File: src/rtl/dmx_frame_tx.sv
// DMX512 packet transmitter: BREAK, Mark-After-Break, start-code slot and
// NUM_CH channel slots, paced by the divider's bit tick.
module dmx_frame_tx #(
    parameter int NUM_CH     = 512,
    parameter int BREAK_BITS = 25,
    parameter int MAB_BITS   = 3
) (
    input  logic       int_osc,
    input  logic       reset,
    input  logic       bit_en,
    input  logic       start,
    input  logic [7:0] ch_data,
    output logic       tx,
    output logic       busy,
    output logic       done,
    output logic       ch_rd,
    output logic [8:0] ch_addr
);

    typedef enum logic [2:0] {
        ST_IDLE,
        ST_ARMED,
        ST_BREAK,
        ST_MAB,
        ST_SLOT
    } state_t;

    localparam logic [9:0] LAST_SLOT  = 10'(NUM_CH);
    localparam logic [7:0] BREAK_LAST = 8'(BREAK_BITS - 1);
    localparam logic [7:0] MAB_LAST   = 8'(MAB_BITS - 1);

    state_t      state_r;
    logic        tx_r;
    logic        busy_r;
    logic        done_r;
    logic        ch_rd_r;
    logic [8:0]  ch_addr_r;
    logic [3:0]  bit_cnt_r;
    logic [9:0]  slot_cnt_r;
    logic [7:0]  phase_cnt_r;
    logic [7:0]  shift_r;
    logic [7:0]  next_byte_r;

    assign tx      = tx_r;
    assign busy    = busy_r;
    assign done    = done_r;
    assign ch_rd   = ch_rd_r;
    assign ch_addr = ch_addr_r;

    // Frame sequencer; bit_cnt_r is the index of the slot bit currently on the line.
    always_ff @(posedge int_osc or posedge reset) begin
        if (reset) begin
            state_r     <= ST_IDLE;
            tx_r        <= 1'b1;
            busy_r      <= 1'b0;
            done_r      <= 1'b0;
            ch_rd_r     <= 1'b0;
            ch_addr_r   <= 9'd0;
            bit_cnt_r   <= 4'd0;
            slot_cnt_r  <= 10'd0;
            phase_cnt_r <= 8'd0;
            shift_r     <= 8'h00;
            next_byte_r <= 8'h00;
        end else begin
            done_r  <= 1'b0;
            ch_rd_r <= 1'b0;
            if (ch_rd_r) begin
                next_byte_r <= ch_data;
            end
            case (state_r)
                ST_IDLE: begin
                    if (start) begin
                        state_r <= ST_ARMED;
                        busy_r  <= 1'b1;
                    end
                end
                ST_ARMED: begin
                    if (bit_en) begin
                        tx_r        <= 1'b0;
                        phase_cnt_r <= 8'd0;
                        state_r     <= ST_BREAK;
                    end
                end
                ST_BREAK: begin
                    if (bit_en) begin
                        if (phase_cnt_r == BREAK_LAST) begin
                            tx_r        <= 1'b1;
                            phase_cnt_r <= 8'd0;
                            state_r     <= ST_MAB;
                        end else begin
                            phase_cnt_r <= phase_cnt_r + 8'd1;
                        end
                    end
                end
                ST_MAB: begin
                    if (bit_en) begin
                        if (phase_cnt_r == MAB_LAST) begin
                            tx_r       <= 1'b0;
                            bit_cnt_r  <= 4'd0;
                            slot_cnt_r <= 10'd0;
                            shift_r    <= 8'h00;
                            state_r    <= ST_SLOT;
                        end else begin
                            phase_cnt_r <= phase_cnt_r + 8'd1;
                        end
                    end
                end
                ST_SLOT: begin
                    if (bit_en) begin
                        if (bit_cnt_r == 4'd10) begin
                            if (slot_cnt_r == LAST_SLOT) begin
                                state_r <= ST_IDLE;
                                busy_r  <= 1'b0;
                                done_r  <= 1'b1;
                                tx_r    <= 1'b1;
                            end else begin
                                slot_cnt_r <= slot_cnt_r + 10'd1;
                                bit_cnt_r  <= 4'd0;
                                tx_r       <= 1'b0;
                                shift_r    <= next_byte_r;
                            end
                        end else begin
                            bit_cnt_r <= bit_cnt_r + 4'd1;
                            if (bit_cnt_r < 4'd8) begin
                                tx_r <= shift_r[bit_cnt_r[2:0]];
                            end else begin
                                tx_r <= 1'b1;
                            end
                            // Prefetch the next slot's byte as stop bit 1 begins.
                            if (bit_cnt_r == 4'd8 && slot_cnt_r != LAST_SLOT) begin
                                ch_rd_r   <= 1'b1;
                                ch_addr_r <= slot_cnt_r[8:0];
                            end
                        end
                    end
                end
                default: begin
                    state_r <= ST_IDLE;
                    tx_r    <= 1'b1;
                    busy_r  <= 1'b0;
                end
            endcase
        end
    end

endmodule
File: config.mk
export PLATFORM = ihp-sg13g2
export DESIGN_NAME = dmx_frame_tx
export DESIGN_NICKNAME = d
export VERILOG_FILES = /design/src/rtl/dmx_frame_tx.sv
export SDC_FILE = /design/constraint.sdc
export NUM_CORES = 1
export LEC_CHECK = 0
export BUFFER_PORTS_ARGS = -buffer_cell sg13g2_buf_2
export CAP_MARGIN = 20
export CELL_PAD_IN_SITES_DETAIL_PLACEMENT = 1
export CELL_PAD_IN_SITES_GLOBAL_PLACEMENT = 1
export CORE_MARGIN = 17
export CORE_UTILIZATION = 43
export DETAILED_ROUTE_END_ITERATION = 10
export PLACE_DENSITY = 0.79
export SKIP_CTS_REPAIR_TIMING = 1
export SLEW_MARGIN = 20
export SYNTH_ARGS = -nofsm -noshare
export SYNTH_HDL_FRONTEND = slang
export SYNTH_SLANG_ARGS = --single-unit
File: constraint.sdc
create_clock -name int_osc -period 1.3 [get_ports int_osc]
set_input_delay 0.26 -clock int_osc [delete_from_list [all_inputs] [get_ports int_osc]]
set_output_delay 0.26 -clock int_osc [all_outputs]
set_load 0.05 [all_outputs]
==> results of run 1 <==
## flip-flops by register name, summed over array words and instances, names as in the netlist
name / flops
bit_cnt_r: 4
ch_addr: 9
shift_r: 8
state_r: 3
busy: 1
slot_cnt_r: 10
phase_cnt_r: 8
next_byte_r: 8
done: 1
ch_rd: 1
tx: 1
## synthesized netlist by cell type, types with 4 or more instances
cell type and instances:
a21oi_1 20, nand2_1 10, a21o_1 12, nand2b_1 6
inv_1 21, mux2_1 31, nand4_1 8, nor4_1 7
buf_8 4, nor2_1 13, and2_1 18, or2_1 4
and4_1 6, buf_1 8, dfrbpq_1 54, nor3_1 6
a22oi_1 10, nand3_1 7, o21ai_1 26
## layer usage
| layer | routed length (µm) | part of all wire |
|---|---|---|
| Metal2 | 5200 | 0.55 |
| Metal3 | 4100 | 0.44 |
| Metal4 | 73 | 0.0078 |
| Metal5 | 0 | 0 |
## power by group through the flow
stage | sequential (µW) | combinational (µW) | clock, µW
floorplan | 2680 | 699 | 0
global placement | 2670 | 917 | 0
detailed placement | 2680 | 950 | 0
CTS | 2650 | 961 | 641
global route | 2680 | 1100 | 700
finish | 2660 | 988 | 620
## through the flow
stage	utilization	hold WS (ps)	total power, µW	instances	setup WS [ps]
floorplan	-	291	3380	284	-21.1
global placement	0.488	289	3590	345	65.7
detailed placement	0.488	305	3630	345	12.3
CTS	0.500	199	4250	356	-8.89
global route	0.504	186	4480	356	2.84
finish	0.504	214	4270	356	79.7
## path summary, 6_finish.rpt
path / startpoint / to / slack [ps]
min reg2reg: busy / busy / 310
max in group asynchronous: reset / ch_addr[1] / 640
max reg2reg: slot_cnt_r[3] / slot_cnt_r[0] / 80
min: ch_data[5] / next_byte_r[5] / 210
min in group asynchronous: reset / ch_rd / 270
max: slot_cnt_r[3] / slot_cnt_r[0] / 80
## kinds of logic after synthesis
logic type	count (synthesis)	share of synthesized area
simple gates	95	0.178
compound gates	68	0.133
flops	54	0.517
buf+inv	35	0.0557
mux	32	0.117
## cell type report
type / count / area share
clock buffer: 9 / 0.0226
clock inverter: 2 / 0.00188
inverter: 21 / 0.0201
multi-input combinational: 195 / 0.385
sequential: 54 / 0.457
timing repair buffer: 75 / 0.114
## worst max-delay path: cells and delay by family (launching register included)
family                 cells  cell delay [ps]
and+or+nand+nor            4              600
DFF                        1              210
buffers and inverters      2              190
AOI/OAI and AO/OA          1               90
==> run metrics, run 1 <==
sequential cell fraction of total power=0.623; Reg clk slew, reported paths=50 ps; Longest Clk Path Bufs=2; layout cell share with drive strength beyond 1=0.154; Fillers=789; I/O Buffers=24; GR Util Metal4=0; CTS sink count=54; max-fanout violation count=0; Global Route Metal2 Usage=0.167; Worst EP required=1400 ps; Syn Area/Cell=18.0 µm²; R2R cell count=7; Final #Nets=368; CP Max Fanout=7; Leak=0.346 µW; CTS tree=built; CP max stage delay=220 ps; Comb pwr share=0.232; CP max stage cell=and4_1; FF+latch count, synth=54; initial antenna violation count=0; P_int=3200 µW; Placement Cell Area=0.00560 mm²; GRT Util Overall=0.0662; Max Cap Violations=0; top cell type by total area after synthesis=dfrbpq_1; Layout area overhead=13.1%; Starting Density=0.446; Setup CP Type=reg2reg; Period Utilization, post-route=0.939; first-pass GRT wire length=15300 µm; synth warn=1; Max Clk Rate=819 MHz; num ports=25; synthesized area=0.00512 mm²; most frequent cells in the layout=dfrbpq_1, buf_1, buf_2; synth top area cells=dfrbpq_1, mux2_1, o21ai_1; peak supply drop=5.62 mV; Via-to-Cell Ratio=6.43; Post-Route Setup TNS=0 ps; Final Wtd Congestion=0.470; ys flop type=dfrbpq_1; # setup viols final=0; endpoints failing hold=0; DRT antenna net count=0; hold-critical path depth=2; Well Taps=0; clock root buffer=buf_4; Metal3 GRT Util=0.105; Power per Cell Area=737 mW/mm²; worst skew pair latency=240 ps; share of the synthesized area in the top cell type=0.517; outcome=completed; multi-input logic area=0.00223 mm²; Core ar.=0.0115 mm²; cell chain of the critical path=nor4_2, and4_1, nor3_2, or2_1, buf_2, buf_8, o21ai_1; endpoint type of the worst setup path=register; routed len/inst=26.3 µm; H-tree depth=3; most common cell after layout, fill and taps aside=dfrbpq_1; final instance area=0.00579 mm²; Slew headroom=0.890; GR peak layer=Metal2; number of DRC markers in iteration 0=148; CTS Buf Count=9; pin count of the biggest net entering global routing=9; crit path launch type=register; critical path arrival=1320 ps; Reg area=0.00265 mm²; DIE AREA=0.0205 mm²; width of the die=143 µm; Pre-antenna DRT Iters=4; Least-Margin Pin Slew=276 ps; Fin Clk Skew=9.46 ps; switching share of total power=0.250; syn nets=296; Distinct cells, synth=27; Switch Pwr=1070 µW; post-synthesis sequential area ratio=0.517; minimum clock period=1220 ps; hold crit path type=in2reg; clock network power share=0.145; std cell rows=28; # diodes=0; Post-Synthesis Cells=284; routed vias=2289; DRC errors left=0; RSZ-0062 raised after global routing=no; total wire length=9380 µm; total grt overflow=0; die height=143 µm; Slew Limit Fails=0; detailed placement HPWL=7190 µm; vias in the first global route=2499
(Power assumes the default switching activity.)
==> run 2: changes to the inputs <==
--- a/config.mk
+++ b/config.mk
@@ -11,3 +11,3 @@
 export CELL_PAD_IN_SITES_GLOBAL_PLACEMENT = 1
-export CORE_MARGIN = 17
+export CORE_MARGIN = 20
 export CORE_UTILIZATION = 43
--- a/constraint.sdc
+++ b/constraint.sdc
@@ -3,2 +3,2 @@
 set_output_delay 0.26 -clock int_osc [all_outputs]
-set_load 0.05 [all_outputs]
+set_load 0.01 [all_outputs]
==> run 2 against run 1 <==
Count of clock-buffer cells in the layout stayed put. Design area is 0.60% higher. Final cell count is 1.1% higher. Worst hold slack better by 2.8 ps.
==> run metrics, run 2 (synthesis results as in run 1) <==
CP max stage cell=dfrbpq_1; Post-Route Setup TNS=0 ps (unchanged); max reg flops=10 (unchanged); Well Taps=0 (unchanged); first-pass GRT wire length=14700 µm (-4.0%); Max Clk Rate=811 MHz (-0.98%); std cell rows=28 (unchanged); CTS Buf Count=9 (unchanged); Power per Cell Area=724 mW/mm² (-1.7%); Via-to-Cell Ratio=6.20 (-3.5%); crit path launch type=register; GRT Util Overall=0.0581 (-0.00811); Pwr Total=4220 µW (-1.2%); wl on Metal2=5220 µm (+0.42%); clock root buffer=buf_4; routed len/inst=26.0 µm (-1.1%); number of DRC markers in iteration 0=104 (-30%); initial antenna violation count=0 (unchanged); Core ar.=0.0115 mm² (unchanged); Slew headroom=0.904 (+0.0138); total wire length=9380 µm (unchanged); Final #Nets=372 (+1.1%); num ports=25 (unchanged); Setup CP Type=reg2reg; max-fanout violation count=0 (unchanged); CP max stage delay=210 ps (about the same); CTS tree=built; Largest Register=slot_cnt_r; Layout area overhead=13.8%; DIE AREA=0.0222 mm² (+8.6%); Max Cap Violations=0 (unchanged); vias in the first global route=2422 (-3.1%); detailed placement HPWL=7240 µm (+0.66%); Finished Layout Cells=360 (+1.1%); Least-Margin Pin Slew=242 ps (-34.6 ps); Metal3 wire length=3990 µm (-2.8%); total grt overflow=0 (unchanged); pin count of the biggest net entering global routing=9 (unchanged); I/O Buffers=24 (unchanged); H-tree depth=3 (unchanged); most common cell after layout, fill and taps aside=dfrbpq_1; width of the die=149 µm (+4.2%); DRC errors left=0 (unchanged); Reg clk slew, reported paths=50 ps (about the same); Fin Clk Skew=5.98 ps (-3.48 ps); layout cell share with drive strength beyond 1=0.156 (+0.00106); Worst EP required=1410 ps (about the same); hold crit path type=in2reg; CP Max Fanout=8 (+1); outcome=completed; minimum clock period=1230 ps (+12.1 ps); endpoints failing hold=0 (unchanged); cell chain of the critical path=nor4_2, and4_1, and3_1, or2_1, buf_2, buf_8, a22oi_1; # setup viols final=0 (unchanged); most frequent cells in the layout=dfrbpq_1, buf_1, buf_2; die height=149 µm (+4.2%); Slew Limit Fails=0 (unchanged); placed cells=347 (+0.58%); Leak=0.346 µW (+0.14%); DRT antenna net count=0 (unchanged); CTS sink count=54 (unchanged); Period Utilization, post-route=0.948 (+0.00930); endpoint type of the worst setup path=register; worst skew pair latency=230 ps (about the same); # diodes=0 (unchanged); fin util=0.507 (+0.00300); Final Wtd Congestion=0.490 (+4.2%); WL Metal4=167 µm (+130%); critical path arrival=1340 ps (+20 ps); routed vias=2233 (-2.4%); Starting Density=0.446 (unchanged); peak supply drop=6.31 mV (+12%); Longest Clk Path Bufs=2 (unchanged); Pre-antenna DRT Iters=4 (unchanged)
-- run 2: area by class of cell --
cell class	count	area [µm²]
fillers	773	5660
repair buffers	79	688
flip-flops and latches	54	2650
multi-input cells	195	2230
clock inverters	2	10.9
inverters	21	118
clock buffers	9	131
-- run 2: per-layer routing --
layer   global-route usage  vias to the layer above  part of all wire
Metal5                   0                        -                 0
Metal1                   -                     1213                 -
Metal4                   0                        0             0.018
Metal3              0.0947                       34              0.43
Metal2               0.143                      986              0.56
-- run 2: final timing paths --
path	from	depth (start not counted)	end	slack (ps)
worst max-delay path	phase_cnt_r[2]	7	slot_cnt_r[4]	70
worst min-delay path	ch_data[1]	2	next_byte_r[1]	220
worst max register to register	phase_cnt_r[2]	7	slot_cnt_r[4]	70
worst min register to register	busy	2	busy	310
max in group asynchronous	reset	4	slot_cnt_r[0]	660
min in group asynchronous	reset	2	bit_cnt_r[3]	320
-- run 2: per-stage QoR --
step	hold slack [ps]	worst slack, ps	cell area [µm²]
5_1_grt	189	-14.7	5820
2_1_floorplan	291	-21.1	5140
3_3_place_gp	289	57.8	5620
3_5_place_dp	297	22.4	5620
6_report	217	67.6	5820
4_1_cts	204	-15.3	5760
-- run 2: where the power goes --
group / switching, µW / internal (µW) / total (µW)
logic: 531 / 429 / 960
clock network: 335 / 260 / 595
registers: 134 / 2530 / 2660
total: 1000 / 3220 / 4220
-- run 2: critical path, delay by kind of cell, from the launching register on --
family,cells,cell delay (ps)
flops,1,210
buf+inv,2,210
simple gates,4,630
compound gates,1,60
==> run 3: changes to the inputs <==
- REMOVE_ABC_BUFFERS: default -> 1
==> run 3 against run 2 <==
Sequential power hardly changed. Critical path depth is 1 lower. Count of clock-buffer cells in the layout stayed put. Sequential share of layout area is 0.30 points lower. Flip-flop and latch count stayed put. Total power is 0.32% higher. First-iteration DRC count is 21% lower. Worst setup slack better by 0.91 ps. Maximum frequency hardly changed. Global-route usage is 0.15 points higher. Register-to-register slack hardly changed. Critical path type unchanged.
==> run metrics, run 3 (synthesis results as in run 1) <==
outcome=completed; endpoints failing hold=0 (unchanged); initial antenna violation count=0 (unchanged); Power per Cell Area=723 mW/mm² (-0.20%); routed vias=2246 (+0.58%); CTS tree=built; endpoint type of the worst setup path=register; Setup CP Type=reg2reg; Starting Density=0.446 (unchanged); fin util=0.510 (+0.00269); num ports=25 (unchanged); first-pass GRT wire length=15100 µm (+2.6%); max reg flops=10 (unchanged); critical path arrival=1350 ps (about the same); Slew headroom=0.899 (-0.00452); Via-to-Cell Ratio=6.26 (+0.86%); Setup WS post-layout=68.5 ps (+0.906 ps); Leak=0.344 µW (-0.47%); Core ar.=0.0115 mm² (unchanged); Reg clk slew, reported paths=50 ps (about the same); # setup viols final=0 (unchanged); Setup WS pre-CTS=18.8 ps (-3.61 ps); hold crit path type=in2reg; DRC errors left=0 (unchanged); Fillers=774 (+0.13%); detailed placement HPWL=7200 µm (-0.49%); clock root buffer=buf_4; total wire length=9280 µm (-1.0%); worst skew pair latency=240 ps (about the same); most frequent cells in the layout=dfrbpq_1, buf_1, mux2_1; Max Cap Violations=0 (unchanged); Final Wtd Congestion=0.495 (+1.1%); max-fanout violation count=0 (unchanged); total grt overflow=0 (unchanged); CTS sink count=54 (unchanged); I/O Buffers=24 (unchanged); Period Utilization, post-route=0.947 (about the same); std cell rows=28 (unchanged); Fin Clk Skew=9.63 ps (+3.66 ps); peak supply drop=8.89 mV (+41%); Worst EP required=1420 ps (about the same); Max Clk Rate=812 MHz (about the same); layout cell share with drive strength beyond 1=0.153 (-0.00235); vias in the first global route=2378 (-1.8%); Pwr Total=4230 µW (+0.32%); Final #Nets=371 (-0.27%); DIE AREA=0.0222 mm² (unchanged); most common cell after layout, fill and taps aside=dfrbpq_1; width of the die=149 µm (unchanged); Slew Limit Fails=0 (unchanged); # diodes=0 (unchanged); pin count of the biggest net entering global routing=9 (unchanged); die height=149 µm (unchanged); H-tree depth=3 (unchanged); DRT antenna net count=0 (unchanged); number of DRC markers in iteration 0=82 (-21%); crit path launch type=register; minimum clock period=1230 ps (-0.906 ps); GRT Util Overall=0.0595 (+0.00146); CP Max Fanout=8 (unchanged); Longest Clk Path Bufs=2 (unchanged); CTS Buf Count=9 (unchanged); Pre-antenna DRT Iters=4 (unchanged); Well Taps=0 (unchanged); routed len/inst=25.8 µm (-0.76%); Largest Register=slot_cnt_r; RSZ-0062 raised after global routing=no; Layout area overhead=14.4%; Least-Margin Pin Slew=253 ps (+11.3 ps)
-- run 3: cell count changes in the layout (fill, tap and decap cells not counted), moves of 2 or more --
cell	before	now
buf_2	32	29
buf_4	10	12
dfrbpq_1	52	54
dfrbpq_2	2	0
inv_1	21	23
inv_2	2	0
-- run 3: final cells by class --
cell class,count,area (µm²),area share
sequential,54,2650,0.452
multi-input combinational,195,2250,0.384
timing repair buffer,78,706,0.121
clock inverter,2,10.9,0.00186
clock buffer,9,131,0.0223
inverter,21,114,0.0195
-- run 3: power breakdown --
group	internal, µW	total [µW]	switching (µW)
registers	2520	2660	134
logic	436	969	533
clock network	260	606	345
-- run 3: worst paths after layout --
| kind | startpoint | endpoint | slack (ps) | cells after the start |
|---|---|---|---|---|
| max | state_r[0] | shift_r[4] | 70 | 6 |
| min | ch_data[5] | next_byte_r[5] | 210 | 2 |
| max reg2reg | state_r[0] | shift_r[4] | 70 | 6 |
| min reg2reg | busy | busy | 310 | 2 |
| max in group asynchronous | reset | phase_cnt_r[6] | 600 | 3 |
| min in group asynchronous | reset | phase_cnt_r[1] | 440 | 2 |
-- run 3: critical path, cell delays in order (launching register included) --
cell and delay, ps:
dfrbpq_1 220, nor2b_2 140, and4_1 200, and3_1 160, or2_1 130, buf_8 110
mux2_1 160
-- run 3: metrics by stage --
stage	cell area, µm²	TNS, ps	instances	hold WS, ps
floorplan	4950	-7380	270	291
detailed placement	5640	0	347	306
CTS	5780	-21.1	358	201
global route	5860	0	359	192
finish	5860	0	359	215
global placement	5640	0	347	288
-- run 3: metal layers --
layer | GRT usage | wire [µm] | up-vias
Metal4 | 0.000845 | 138 | 0
Metal5 | 0 | 0 | -
Metal3 | 0.0930 | 4040 | 26
Metal2 | 0.151 | 5100 | 1010
Metal1 | - | - | 1210
